$ cat src/rtl/arb_pkg.sv
// Shared constants for the instruction/data memory port arbiter.
package arb_pkg;
  localparam logic [1:0] ST_IDLE   = 2'd0;
  localparam logic [1:0] ST_ACCESS = 2'd1;
  localparam logic [1:0] ST_DONE   = 2'd2;

  localparam logic GNT_I = 1'b0;
  localparam logic GNT_D = 1'b1;
endpackage

$ cat src/rtl/arb_prio_sel.sv
// Grant selection between fetch and data requests.
// ARB_ROUND_ROBIN_EN adds a last_grant register so that ties alternate.
module arb_prio_sel
  import arb_pkg::*;
(
`ifdef ARB_ROUND_ROBIN_EN
  input  logic clk,
  input  logic rst,
  input  logic grant_take,
`endif
  input  logic i_req,
  input  logic d_req,
  output logic gnt,
  output logic any_req
);

  assign any_req = i_req | d_req;

`ifdef ARB_ROUND_ROBIN_EN
  logic last_grant;

  always_comb begin
    gnt = GNT_I;
    if (i_req && d_req) gnt = ~last_grant;
    else if (d_req)     gnt = GNT_D;
  end

  // Reset to "last = fetch" so the first tie goes to the data port.
  always_ff @(posedge clk) begin
    if (rst)             last_grant <= GNT_I;
    else if (grant_take) last_grant <= gnt;
  end
`else
  assign gnt = d_req ? GNT_D : GNT_I;
`endif

endmodule

$ cat src/rtl/mem_port_arbiter.sv
// Shares one single-port memory between the fetch and data ports of the core.
// Optional round-robin tie-breaking is enabled with ARB_ROUND_ROBIN_EN.
module mem_port_arbiter
  import arb_pkg::*;
#(
  parameter int MEM_LATENCY = 2,
  parameter int ADDR_W      = 32,
  parameter int DATA_W      = 32
) (
  input  logic              clk,
  input  logic              rst,
  input  logic              i_req,
  input  logic [ADDR_W-1:0] i_addr,
  output logic              i_ready,
  output logic [DATA_W-1:0] i_rdata,
  input  logic              d_req,
  input  logic              d_we,
  input  logic [ADDR_W-1:0] d_addr,
  input  logic [DATA_W-1:0] d_wdata,
  output logic              d_ready,
  output logic [DATA_W-1:0] d_rdata,
  output logic              mem_en,
  output logic              mem_we,
  output logic [ADDR_W-1:0] mem_addr,
  output logic [DATA_W-1:0] mem_wdata,
  input  logic [DATA_W-1:0] mem_rdata,
  output logic              busy
);

  localparam logic [3:0] LAT_M1 = 4'(MEM_LATENCY - 1);

  logic [1:0] state;
  logic [3:0] cnt;
  logic       winner;
  logic       gnt;
  logic       any_req;

  arb_prio_sel u_sel (
`ifdef ARB_ROUND_ROBIN_EN
    .clk        (clk),
    .rst        (rst),
    .grant_take (state == ST_IDLE && any_req),
`endif
    .i_req      (i_req),
    .d_req      (d_req),
    .gnt        (gnt),
    .any_req    (any_req)
  );

  always_ff @(posedge clk) begin
    if (rst) begin
      state     <= ST_IDLE;
      cnt       <= '0;
      winner    <= GNT_I;
      mem_en    <= 1'b0;
      mem_we    <= 1'b0;
      mem_addr  <= '0;
      mem_wdata <= '0;
      i_rdata   <= '0;
      d_rdata   <= '0;
    end else begin
      case (state)
        ST_IDLE: begin
          if (any_req) begin
            state     <= ST_ACCESS;
            winner    <= gnt;
            cnt       <= LAT_M1;
            mem_en    <= 1'b1;
            mem_we    <= (gnt == GNT_D) && d_we;
            mem_addr  <= (gnt == GNT_D) ? d_addr : i_addr;
            mem_wdata <= (gnt == GNT_D) ? d_wdata : '0;
          end
        end
        ST_ACCESS: begin
          if (cnt == 4'd0) begin
            state  <= ST_DONE;
            mem_en <= 1'b0;
            mem_we <= 1'b0;
            // Stores leave both read-data registers untouched.
            if (!mem_we) begin
              if (winner == GNT_D) d_rdata <= mem_rdata;
              else                 i_rdata <= mem_rdata;
            end
          end else begin
            cnt <= cnt - 4'd1;
          end
        end
        ST_DONE: state <= ST_IDLE;
        default: state <= ST_IDLE;
      endcase
    end
  end

  assign busy    = (state != ST_IDLE);
  assign i_ready = (state == ST_DONE) && (winner == GNT_I);
  assign d_ready = (state == ST_DONE) && (winner == GNT_D);

endmodule
$ cat config.mk
export PLATFORM = asap7
export DESIGN_NAME = mem_port_arbiter
export DESIGN_NICKNAME = d
export VERILOG_FILES = /design/src/rtl/arb_pkg.sv /design/src/rtl/arb_prio_sel.sv /design/src/rtl/mem_port_arbiter.sv
export SDC_FILE = /design/constraint.sdc
export NUM_CORES = 1
export LEC_CHECK = 0
export BUFFER_PORTS_ARGS = -buffer_cell BUFx2_ASAP7_75t_R
export CORE_UTILIZATION = 50
export CORNER = BC
export CTS_BUF_LIST = BUFx2_ASAP7_75t_R
export DETAILED_ROUTE_END_ITERATION = 10
export PLACE_DENSITY = 0.86
export SLEW_MARGIN = 20
export SYNTH_ARGS = -nofsm -noshare
export SYNTH_HDL_FRONTEND = slang
export SYNTH_SLANG_ARGS = --single-unit
export TNS_END_PERCENT = 10
$ cat constraint.sdc
# times in ps, capacitances in fF
create_clock -name clk -period 220 [get_ports clk]
set_clock_uncertainty 10 [all_clocks]
set_input_delay 44 -clock clk [delete_from_list [all_inputs] [get_ports clk]]
set_output_delay 44 -clock clk [all_outputs]
set_load 10 [all_outputs]
# Word level (Yosys, flattened, before mapping)
# Cells that the tools add are included.
[word_totals]
ff_bits = 137
in_bits = 133
out_inout_bits = 133
word_cells = 45
[classes]
addsub = 1
eq_ne = 5
mux = 14
bitwise_logic = 3
n_reduce_logical = 13
[ops]
columns = ["op", "count"]
rows = [
  ["two-way mux 32 bit", 2],
  ["two-way mux 4 bit", 2],
  ["one-hot mux 4 bit (2 select lines)", 1],
  ["AND reduction 4 bit", 2],
  ["!= test 2 bit (second input constant)", 3],
  ["AND reduction 3 bit", 2],
  ["logical NOT 4 bit", 1],
  ["two-way mux 1 bit", 4],
  ["two-way mux 2 bit", 2],
  ["one-hot mux 1 bit (2 select lines)", 2],
  ["one-hot mux 2 bit (2 select lines)", 1],
  ["AND reduction 2 bit", 2],
  ["nonzero test 2 bit", 2],
  ["subtractor 4 x 1 -> 4 bit (second input constant)", 1],
  ["logical AND 1 bit", 3],
  ["equality test 2 x 1 -> 1 bit (second input constant)", 1],
  ["equality test 2 bit (second input constant)", 1],
  ["logical NOT 2 bit", 1],
  ["NOT 1 bit", 2],
  ["OR 1 bit", 1],
]

# Depth between registers and ports, before layout
# Gate-level depths: netlist (run 1).
[logic_depth]
depth_word = 4
mapped_depth = 7
depth_no_buf = 4

# Modules after synthesis
# From an unflattened synthesis (run 1), not the netlist that was laid out.
[unflattened]
hier_cells = 718
hier_area_um2 = 89.623
[modules_own_cells]
columns = ["module", "n_inst", "cells_each", "area_per_inst_um2", "seq_area_each_um2"]
rows = [
  ["mem_port_arbiter", 1, 716, 89.375, 39.949],
  ["arb_prio_sel", 1, 2, 0.248, 0.000],
]

# Worst setup path before layout (run 1)
# No wires, ideal clock.
[synth_path]
kind = "register to register"
startpoint = "register cnt[1]"
endpoint = "register d_rdata[14]"
setup_ps = 15.2
arrival_time_ps = 168.7
t_required_ps = 194.8
path_slack_ps = 26.1
path_stages_with_launch = 6
path_buffers = 1
period_less_slack_ps = 193.9
path_cell_list = "DFFHQNx1 > AND4x2 > AND5x2 > BUFx6f > OR2x2 > OA211x2"
[synth_between]
elab_chain_len = 2
[synth_lines]
columns = ["item", "line", "source"]
rows = [
  ["start, declared", "mem_port_arbiter.sv:33", "logic [3:0] cnt;"],
  ["start signal, assigned", "mem_port_arbiter.sv:85", "cnt <= cnt - 4'd1;"],
  ["logical NOT 4 bit", "mem_port_arbiter.sv:75", "if (cnt == 4'd0) begin"],
  ["AND reduction 4 bit (no source line)", "n/a", ""],
  ["end signal, assigned", "mem_port_arbiter.sv:81", "if (winner == GNT_D) d_rdata <= mem_rdata;"],
  ["end, declared", "mem_port_arbiter.sv:21", "output logic [DATA_W-1:0] d_rdata,"],
]
# Every way passes these cells.
# A chain may end at the register's enable or synchronous reset.

# Worst setup path in the final report (run 1)
[layout_path]
startpoint = "register winner"
endpoint = "register i_rdata[12]"
[layout_between]
elab_chain_len = 2
[layout_lines]
columns = ["item", "line", "source"]
rows = [
  ["start, declared", "mem_port_arbiter.sv:34", "logic winner;"],
  ["start signal, assigned", "mem_port_arbiter.sv:66", "winner <= gnt;"],
  ["NOT 1 bit (no source line)", "n/a", ""],
  ["AND reduction 4 bit (no source line)", "n/a", ""],
  ["end signal, assigned", "mem_port_arbiter.sv:82", "else i_rdata <= mem_rdata;"],
  ["end, declared", "mem_port_arbiter.sv:15", "output logic [DATA_W-1:0] i_rdata,"],
]
# Every way passes these cells.

==> summary.txt, run 1 <==
Timing
  • RSZ-0062 raised after global routing: true
  • Final Setup Violations: 1
  • Max_slew headroom: a little over two thirds
  • Slew Viols, Final: 0
  • PnR worst setup slack: -0.197 ps
  • Max Freq: about 4.5 GHz
  • Hold Slack: a little over 6 ps
  • Final worst path period share: 100%
  • Tmin final: between 200 and 250 ps
  • Fin. Hold Viols: 0
  • Slew @ Worst Pin: between 90 and 100 ps

Synthesis
  • Synth top area share: 45.3%
  • Sequential fraction of the synthesis area: between 40 and 50%
  • Most area-consuming cells after synthesis: DFFHQNx1, OA211x2, INVx1
  • Syn_nets: approximately 820
  • Cell variety after synth: 31
  • Synthesized area per cell: around 0.13 um^2
  • Synth warn: 1
  • Ys flop type: DFFHQNx1
  • Mapped Cells: 685
  • Synth top cells by count: INVx1, DFFHQNx1, OA211x2, NAND2x1, BUFx2
  • Area leader, netlist: DFFHQNx1
  • Netlist Area Pre-Place: 88.2 um^2
  • Post-synth ARST share: 0%
  • Most frequent cell after synthesis: INVx1
  • Synth Register Bits: around 140

Power
  • PD cells: between 20000 and 25000 nW/um^2
  • Switching part of the total: 39.3%
  • Combinational share of power: between 30% and 40%
  • Internal: 1.62 mW
  • Sequential power share: between 40% and 50%
  • Power share of the clock group: about a fifth
  • Pleak: between 70 and 80 nW
  • VDD IR-drop max: 5790 uV
  • NetSw: between 1 and 1.5 mW
  • Pwr Total: between 2 and 3 mW

Status
  • Failing checks: setup timing
  • Status: complete, but fails checks

Global routing
  • Number of global-route vias before repair: approximately 7.3k
  • GR Overflow Total: 0
  • First-pass GRT wire length: between 3 and 4 mm
  • Largest net degree at the start of global routing: 48
  • All-Layer GR Usage: 11.6%

Drt
  • Initial detailed-routing violation count: ~200
  • M2 wire length: a little over 700 um
  • Total Wirelength: 2.29 mm
  • Vias/cell: 6.46
  • Max layer used: M5
  • Pre-antenna DRT Iters: 4
  • WL M4: between 300 and 400 um
  • Remaining DRCs: 0
  • DR WL M3: 1.08 mm
  • Post-DR wirelength/cell: between 1.5 and 2 um
  • Post-route ant nets: 0
  • Vias: about 7.7k

Final layout
  • Final core occ: 71.1%
  • Final-stage net count: approximately 1.2k
  • Share of layout cells above drive strength 1: about three fifths
  • Layout area overhead: 38.3%
  • Cell area after layout: 122 um^2
  • Antenna cells: 0

Clock tree
  • Clk slew on worst S/H paths: roughly 28 ps
  • CTS tree: done
  • # H-tree levels: 4
  • Clk buf depth: 2
  • Num CTS Buffers: 17
  • Worst-Skew Late Latency: ~60 ps
  • CTS Root Cell: BUFx2
  • CTS Sinks: 137

Floorplanning
  • Core area: around 170 um^2
  • Die X: about 15 um
  • Num rows: 48
  • Die Span Y: between 15 and 20 um
  • I/O Pins: 266
  • Die area: between 200 and 250 um^2
  • Initial core utilization: 51.4%

Setup path
  • CP Capture Type: flip-flop
  • CP required: 260 ps
  • Setup Crit Path Kind: flip-flop to flip-flop
  • CP Max Fanout: 38
  • CP startpoint kind: flip-flop
  • Worst EP arrival: roughly 260 ps

Min path
  • HP Class: input port to flip-flop

Placed design
  • Place WS: around 2.4 ps
  • Placer Congestion: between 0.5 and 0.6
  • DP Area: 107 um^2
  • Port buffer count: 265
  • Detailed Place HPWL: ~1.5 mm

Run
  • Max-cap viol count: 0
## cell families (layout without fill, tap and decap cells)
kind of cell	count (synthesis)	count (layout)	share of synthesized area [%]
DFF	137	137	45.3
and+or+nand+nor	153	153	15.9
buffers and inverters	224	642	14.1
AOI/OAI and AO/OA	171	171	24.6
## layout make-up
type	count	area, um^2
fill	710	49.5
sequential	137	40.0
multi-input combinational	324	35.9
timing repair buffer	440	33.1
inverter	170	7.49
tap	96	2.80
clock inverter	15	1.46
clock buffer	17	1.24
## sequential cells by signal (all words and copies together), names as in the netlist
register / flops
mem_addr: 32
mem_en: 1
cnt: 4
mem_wdata: 32
state: 2
i_rdata: 32
d_rdata: 32
mem_we: 1
winner: 1
## layer usage
metal  vias to the layer above  global-route usage, %
M5                           0                   4.09
M1                        3042                      -
M6                           0                      0
M2                        3838                   23.2
M4                         170                   7.42
M3                         695                   22.4
M7                           -                      0
## timing repair
| action | in CTS | in global routing |
|---|---|---|
| gates resized for setup | 13 | 1 |
| endpoints found under the setup margin | 3 | 23 |
| setup buffers | 6 | 2 |
| hold buffers | 130 | 21 |
| pin swaps | 0 | 0 |
| endpoints found under the hold margin | 135 | 34 |
| cloned | 0 | 0 |
## worst max-delay path: stages (launching register included)
cell,delay (ps)
DFFHQNx2,48
BUFx3,16
BUFx3,12
NAND2x1,6
OR5x2,42
BUFx6f,22
NAND2x1,16
OA211x2,22
## path summary, 6_finish.rpt
| check | startpoint | endpoint | slack (ps) | cells after the start |
|---|---|---|---|---|
| worst min register to register | mem_addr[30] | mem_addr[30] | 31 | 1 |
| worst max-delay path | winner | i_rdata[12] | -0.2 | 7 |
| worst max register to register | winner | i_rdata[12] | -0.2 | 7 |
| worst min-delay path | mem_rdata[21] | i_rdata[21] | 6 | 3 |
## layout by cell type, fill, tap and decap left out, types with 2 or more instances in the layout
cell type    n
AND3x1       5
AOI21x1      4
INVx3        5
AO32x1      32
BUFx3       15
DFFHQNx1   135
OR2x2       33
NOR2x1       2
OAI21x1      2
INVx4        2
OR4x1        2
NAND2x1     67
BUFx6f      11
INVx5        2
INVx1      167
INVx2        6
OA211x2     96
OA21x2       4
INVx6        2
AOI211x1    32
AND2x2      33
DFFHQNx2     2
BUFx2      431
## metrics by stage
step,TNS (ps),std cells
global route,-23.6,1199
CTS,-0.525,1176
global placement,0,1008
detailed placement,0,1008
finish,-0.197,1199
floorplan,0,685
## power groups by stage
stage	combinational, mW	sequential [mW]	clock (mW)
after detailed placement	0.897	1.18	0
after floorplan	0.724	1.17	0
after global routing	1.03	1.15	0.566
after CTS	0.980	1.14	0.536
after global placement	0.892	1.18	0
final	0.998	1.14	0.532
(Power assumes the default switching activity.)
==> run 2, diff against run 1 <==
==> constraint.sdc (replaced) <==
# times in ps, capacitances in fF
create_clock -name clk -period 270 [get_ports clk]
set_clock_uncertainty 10 [all_clocks]
set_input_delay 54 -clock clk [delete_from_list [all_inputs] [get_ports clk]]
set_output_delay 54 -clock clk [all_outputs]
set_load 10 [all_outputs]
==> run 2 against run 1 <==
Effect of this change: the run now ends clean; design area decreased by 8.0%; non-clock buffer count fell by 130; die area unchanged; routed wire length shrank 13%; worst setup slack better by 18 ps; sequential cell count did not move; via count fell by 10%; first-iteration DRC count grew 23%; highest routed layer unchanged; critical path type is now flip-flop to primary output; final cell count shrank 11%; largest cell class unchanged.
==> summary.txt, run 2 (same netlist as run 1, synthesis figures left out) <==
Floorplanning
  • Die area: 233 um^2 (unchanged)
  • Num rows: 48 (unchanged)
  • Die Span Y: 15.3 um (unchanged)
  • Die X: 15.3 um (unchanged)
  • I/O Pins: 266 (unchanged)
  • Initial core utilization: 51.4% (unchanged)
  • Core area: 171 um^2 (unchanged)

Drt
  • Post-route ant nets: 0 (unchanged)
  • Vias/cell: 6.51 (+0.81%)
  • Post-DR wirelength/cell: 1.87 um (-2.1%)
  • DR WL M3: 837 um (-22%)
  • M2 wire length: 685 um (-3.1%)
  • Initial detailed-routing violation count: 248 (+23%)
  • Remaining DRCs: 0 (unchanged)
  • WL M4: 356 um (-6.6%)
  • Pre-antenna DRT Iters: 4 (unchanged)
  • Vias: 6961 (-10%)
  • Total Wirelength: 2.00 mm (-13%)

Placed design
  • Detailed Place HPWL: 1.45 mm (-1.6%)
  • Place WS: 37.6 ps (+35.2 ps)
  • Port buffer count: 265 (unchanged)
  • Placer Congestion: 0.570 (-1.5%)
  • Dpl cells: 1003 (-0.50%)
  • DP Area: 107 um^2 (-0.57%)

Status
  • Status: finished clean

Final layout
  • Area of the multi-input gates: 35.8 um^2 (about the same)
  • Layout area overhead: 27.3%
  • Commonest non-fill, non-tap cell in the layout: BUFx2
  • Most frequent cells in the layout: BUFx2, INVx1, DFFHQNx1
  • Final std cells w/o fill: 1069 (-11%)
  • Cell area after layout: 112 um^2 (-8.0%)
  • Final core occ: 65.4% (-5.7 points)
  • Share of layout cells above drive strength 1: 53.2% (-5.7 points)
  • Final-stage net count: 1093 (-11%)
  • Fill cell count: 847 (+19%)
  • Antenna cells: 0 (unchanged)
  • Storage cell area: 40.0 um^2 (about the same)

Timing
  • Slew @ Worst Pin: 106 ps (+11.5 ps)
  • Final Setup Violations: 0 (-1)
  • Max Freq: a little under 4 GHz
  • Total negative slack: 0 ps (+0.197 ps)
  • Final worst path period share: roughly 93%
  • Slew Viols, Final: 0 (unchanged)
  • Hold Slack: 6.81 ps (+0.753 ps)
  • Tmin final: between 200 and 300 ps
  • PnR worst setup slack: 18.0 ps (+18.2 ps)
  • Fin. Hold Viols: 0 (unchanged)
  • Max_slew headroom: 67.0% (-3.6 points)
  • RSZ-0062 raised after global routing: false

Power
  • PD cells: 19000 nW/um^2 (-13%)
  • VDD IR-drop max: 4610 uV (-20%)
  • Pleak: 66.4 nW (-9.5%)
  • Pwr Total: 2.13 mW (-20%)

Global routing
  • GR Overflow Total: 0 (unchanged)
  • Largest net degree at the start of global routing: 58 (+21%)
  • GR Util M4: 8.12% (+0.70 points)
  • Number of global-route vias before repair: 6396 (-12%)
  • All-Layer GR Usage: 10.0% (-1.5 points)
  • First-pass GRT wire length: 2.99 mm (-14%)
  • GR Layer Usage M3: 17.1% (-5.3 points)
  • Gr busiest metal: M2
  • Global routing usage on M2: 20.9% (-2.3 points)

Setup path
  • CP Max Fanout: 15 (-61%)
  • Crit path capture: busy
  • CP Capture Type: primary output
  • CP startpoint kind: flip-flop
  • Worst R2R Start: cnt[0]
  • Setup Crit Path Kind: flip-flop to primary output
  • CP required: 206 ps (-54 ps)
  • Reg2Reg Depth: 4 (-3)
  • Critical Path Start: state[1]
  • Reg-to-reg slack, setup: 32 ps (+32 ps)
  • Worst EP arrival: 188 ps (-72 ps)
  • Worst R2R End: d_rdata[17]

Min path
  • HP Start: i_req
  • HP Class: input port to flip-flop

Clock tree
  • # H-tree levels: 4 (unchanged)
  • CTS Sinks: 137 (unchanged)
  • Post-CTS setup buffer count: 0 (-6)
  • Clk buf depth: 2 (unchanged)
  • Worst-Skew Late Latency: 60 ps (about the same)
  • CTS Root Cell: BUFx2
  • Clk slew on worst S/H paths: 31 ps (+3 ps)
  • CTS tree: done
  • Num CTS Buffers: 17 (unchanged)

Run
  • Max-cap viol count: 0 (unchanged)
[run 2: changes by cell type in the layout (fill, tap and decap cells not counted), moves of 3 or more]
cell,previous run,this run
BUFx2,431,316
BUFx6f,11,4
INVx6,2,5
INVx2,6,2
BUFx3,15,7
[run 2: what timing repair did]
item | CTS | global route
hold endpoints to repair | 13 | 49
resized for setup | 0 | 2
hold buffers | 8 | 26
setup endpoints to repair | 0 | 1
[run 2: where the power goes]
group	switching (mW)	leakage (nW)	total, mW	internal (mW)
logic	0.468	42.2	0.735	0.267
registers	0.0498	22.3	0.932	0.882
clock network	0.335	1.89	0.465	0.130
total	0.853	66.4	2.13	1.28
[run 2: cell type report]
type / count / share of cell area, %
clock buffers: 17 / 1.10
clock inverters: 15 / 1.68
inverters: 170 / 6.67
multi-input cells: 324 / 31.9
flip-flops and latches: 137 / 35.6
well taps: 96 / 2.50
repair buffers: 310 / 20.5
[run 2: routing by layer]
layer  vias to the layer above  part of all wire (%)
M5                           0                   5.9
M1                        2782                     -
M3                         533                    42
M7                           -                     0
M6                           0                     0
M4                         140                    18
M2                        3506                    34
[run 2: how the worst min path moves through the flow]
stage	to	cells after the start	slack (ps)
floorplan	mem_addr[0]	1	29
global placement	mem_addr[19]	1	30
detailed placement	mem_addr[22]	1	30
CTS	i_rdata[13]	2	0.008
global route	mem_wdata[17]	3	0.1
finish	winner	3	7
[run 2: critical path, cell delays in order, from the launching register on]
cell and delay [ps]:
DFFHQNx2 61, AND2x4 29, INVx1 9, BUFx2 26
==> run 3, diff against run 2 <==
--- a/config.mk
+++ b/config.mk
@@ -5,7 +5,7 @@
 export SDC_FILE = /design/constraint.sdc
 export NUM_CORES = 1
 export LEC_CHECK = 0
-export BUFFER_PORTS_ARGS = -buffer_cell BUFx2_ASAP7_75t_R
+export BUFFER_PORTS_ARGS = -buffer_cell BUFx3_ASAP7_75t_R
 export CORE_UTILIZATION = 50
 export CORNER = BC
 export CTS_BUF_LIST = BUFx2_ASAP7_75t_R
==> run 3 against run 2 <==
Effect of this change: die area unchanged; clock-buffer cell count unchanged; critical path type unchanged; worst hold slack worse by 0.23 ps; critical endpoint unchanged.
==> summary.txt, run 3 (same netlist as run 1, synthesis figures left out) <==
Clock tree
  • Num CTS Buffers: 17 (unchanged)
  • CTS Root Cell: BUFx2
  • Worst-Skew Late Latency: 59 ps (about the same)
  • Post-CTS setup buffer count: 0 (unchanged)
  • CTS Sinks: 137 (unchanged)
  • Clk buf depth: 2 (unchanged)
  • Clk slew on worst S/H paths: 32 ps (about the same)
  • # H-tree levels: 4 (unchanged)
  • CTS tree: done

Final layout
  • Antenna cells: 0 (unchanged)
  • Share of layout cells above drive strength 1: 53.4% (+0.19 points)
  • Commonest non-fill, non-tap cell in the layout: BUFx3
  • Final-stage net count: 1097 (+0.37%)
  • Fill cell count: 856 (+1.1%)
  • Most frequent cells in the layout: BUFx3, INVx1, DFFHQNx1
  • Layout area overhead: 32.2%

Placed design
  • Port buffer count: 265 (unchanged)
  • Placer Congestion: 0.575 (+0.91%)
  • Place WS: 37.7 ps (+0.104 ps)
  • Detailed Place HPWL: 1.47 mm (+1.9%)

Global routing
  • GR Overflow Total: 0 (unchanged)
  • All-Layer GR Usage: 10.4% (+0.34 points)
  • Number of global-route vias before repair: 6442 (+0.72%)
  • Largest net degree at the start of global routing: 65 (+12%)
  • First-pass GRT wire length: 3.09 mm (+3.3%)

Floorplanning
  • Num rows: 48 (unchanged)
  • I/O Pins: 266 (unchanged)
  • Core area: 171 um^2 (unchanged)
  • Die area: 233 um^2 (unchanged)
  • Die Span Y: 15.3 um (unchanged)
  • Die X: 15.3 um (unchanged)
  • Initial core utilization: 51.4% (unchanged)

Power
  • PD cells: 18600 nW/um^2 (-2.1%)
  • Pleak: 73.0 nW (+9.8%)
  • VDD IR-drop max: 4690 uV (+1.9%)
  • Pwr Total: 2.17 mW (+1.8%)

Setup path
  • CP Capture Type: primary output
  • CP required: 206 ps (about the same)
  • CP peak stage delay: 59 ps (-2 ps)
  • Setup Crit Path Kind: flip-flop to primary output
  • CP Buf/Inv Count: 2 (unchanged)
  • CP startpoint kind: flip-flop
  • CP Max Fanout: 15 (unchanged)
  • Cell family with most CP delay: flip-flops
  • Slowest-stage cell, CP: DFFHQNx1
  • Worst EP arrival: 194 ps (+6 ps)
  • Cell Chain, Critical Path: AND2x2 -> INVx1 -> BUFx3

Run
  • Max-cap viol count: 0 (unchanged)

Drt
  • Initial detailed-routing violation count: 180 (-27%)
  • Pre-antenna DRT Iters: 4 (unchanged)
  • DR WL M3: 843 um (+0.72%)
  • Vias/cell: 6.43 (-1.3%)
  • Remaining DRCs: 0 (unchanged)
  • Total Wirelength: 2.01 mm (+0.65%)
  • Post-route ant nets: 0 (unchanged)
  • Post-DR wirelength/cell: 1.87 um (+0.28%)
  • WL M4: 349 um (-2.0%)
  • M2 wire length: 689 um (+0.58%)
  • Vias: 6898 (-0.91%)

Min path
  • HP Class: input port to flip-flop

Timing
  • Max_slew headroom: 71.9% (+4.9 points)
  • Total negative slack: 0 ps (unchanged)
  • Fin. Hold Viols: 0 (unchanged)
  • Hold Slack: 6.58 ps (-0.227 ps)
  • Final Setup Violations: 0 (unchanged)
  • Slew Viols, Final: 0 (unchanged)
  • PnR worst setup slack: 12.3 ps (-5.66 ps)
  • Max Freq: 3.88 GHz (-2.2%)
  • Final worst path period share: 95.4% (+2.1 points)
  • Slew @ Worst Pin: 89.9 ps (-15.6 ps)
  • Tmin final: 258 ps (+5.66 ps)

Status
  • Status: finished clean
-- run 3: cell count changes in the layout (fill, tap and decap cells not counted), sizes merged --
| cell | delta |
|---|---|
| BUF | +4 |
| CKINVDC | +2 |
| INV | -2 |
-- run 3: worst paths after layout --
check / depth (start not counted) / slack [ps] / from / to
worst max-delay path: 3 / 12 / state[0] / busy
worst min-delay path: 3 / 7 / d_wdata[0] / mem_wdata[0]
worst max register to register: 4 / 34 / cnt[0] / d_rdata[17]
worst min register to register: 1 / 31 / mem_addr[31] / mem_addr[31]
-- run 3: timing repair --
action / CTS / global route
hold buffers: 30 / 9
endpoints found under the setup margin: 0 / 1
gates resized for setup: 0 / 1
hold endpoints to repair: 65 / 12
-- run 3: layer usage --
layer  share of wire, %  global-route usage [%]  vias to the layer above
M7                    0                       0                        -
M6                    0                       0                        0
M5                  6.4                    4.59                        0
M4                   17                    7.78                      132
M3                   42                    17.8                      516
M2                   34                    21.6                     3460
M1                    -                       -                     2790
-- run 3: worst register-to-register path: cells and delay by family, from the launching register on --
| kind | cells | stage delay (ps) |
|---|---|---|
| simple gates | 3 | 134 |
| compound gates | 1 | 19 |
| flops | 1 | 65 |
-- run 3: power by group --
group	switching (mW)	internal, mW	leakage (nW)
sequential	0.0499	0.882	22.3
clock	0.328	0.129	1.84
combinational	0.471	0.310	48.8
total	0.849	1.32	73.0
-- run 3: metrics by stage --
step	instances	instance area [um^2]	utilization, %
2_1_floorplan	685	88.2	-
3_3_place_gp	1002	110	64.3
3_5_place_dp	1002	110	64.3
4_1_cts	1064	116	67.6
5_1_grt	1073	117	68.0
6_report	1073	117	68.0
-- run 3: cell type report --
| type | count | area, um^2 | area share [%] |
|---|---|---|---|
| Sequential cell | 137 | 40.0 | 34.3 |
| Multi-Input combinational cell | 324 | 35.8 | 30.7 |
| Timing Repair Buffer | 314 | 27.1 | 23.2 |
| Inverter | 170 | 7.48 | 6.41 |
| Tap cell | 96 | 2.80 | 2.40 |
| Clock inverter | 15 | 2.26 | 1.94 |
| Clock buffer | 17 | 1.24 | 1.06 |
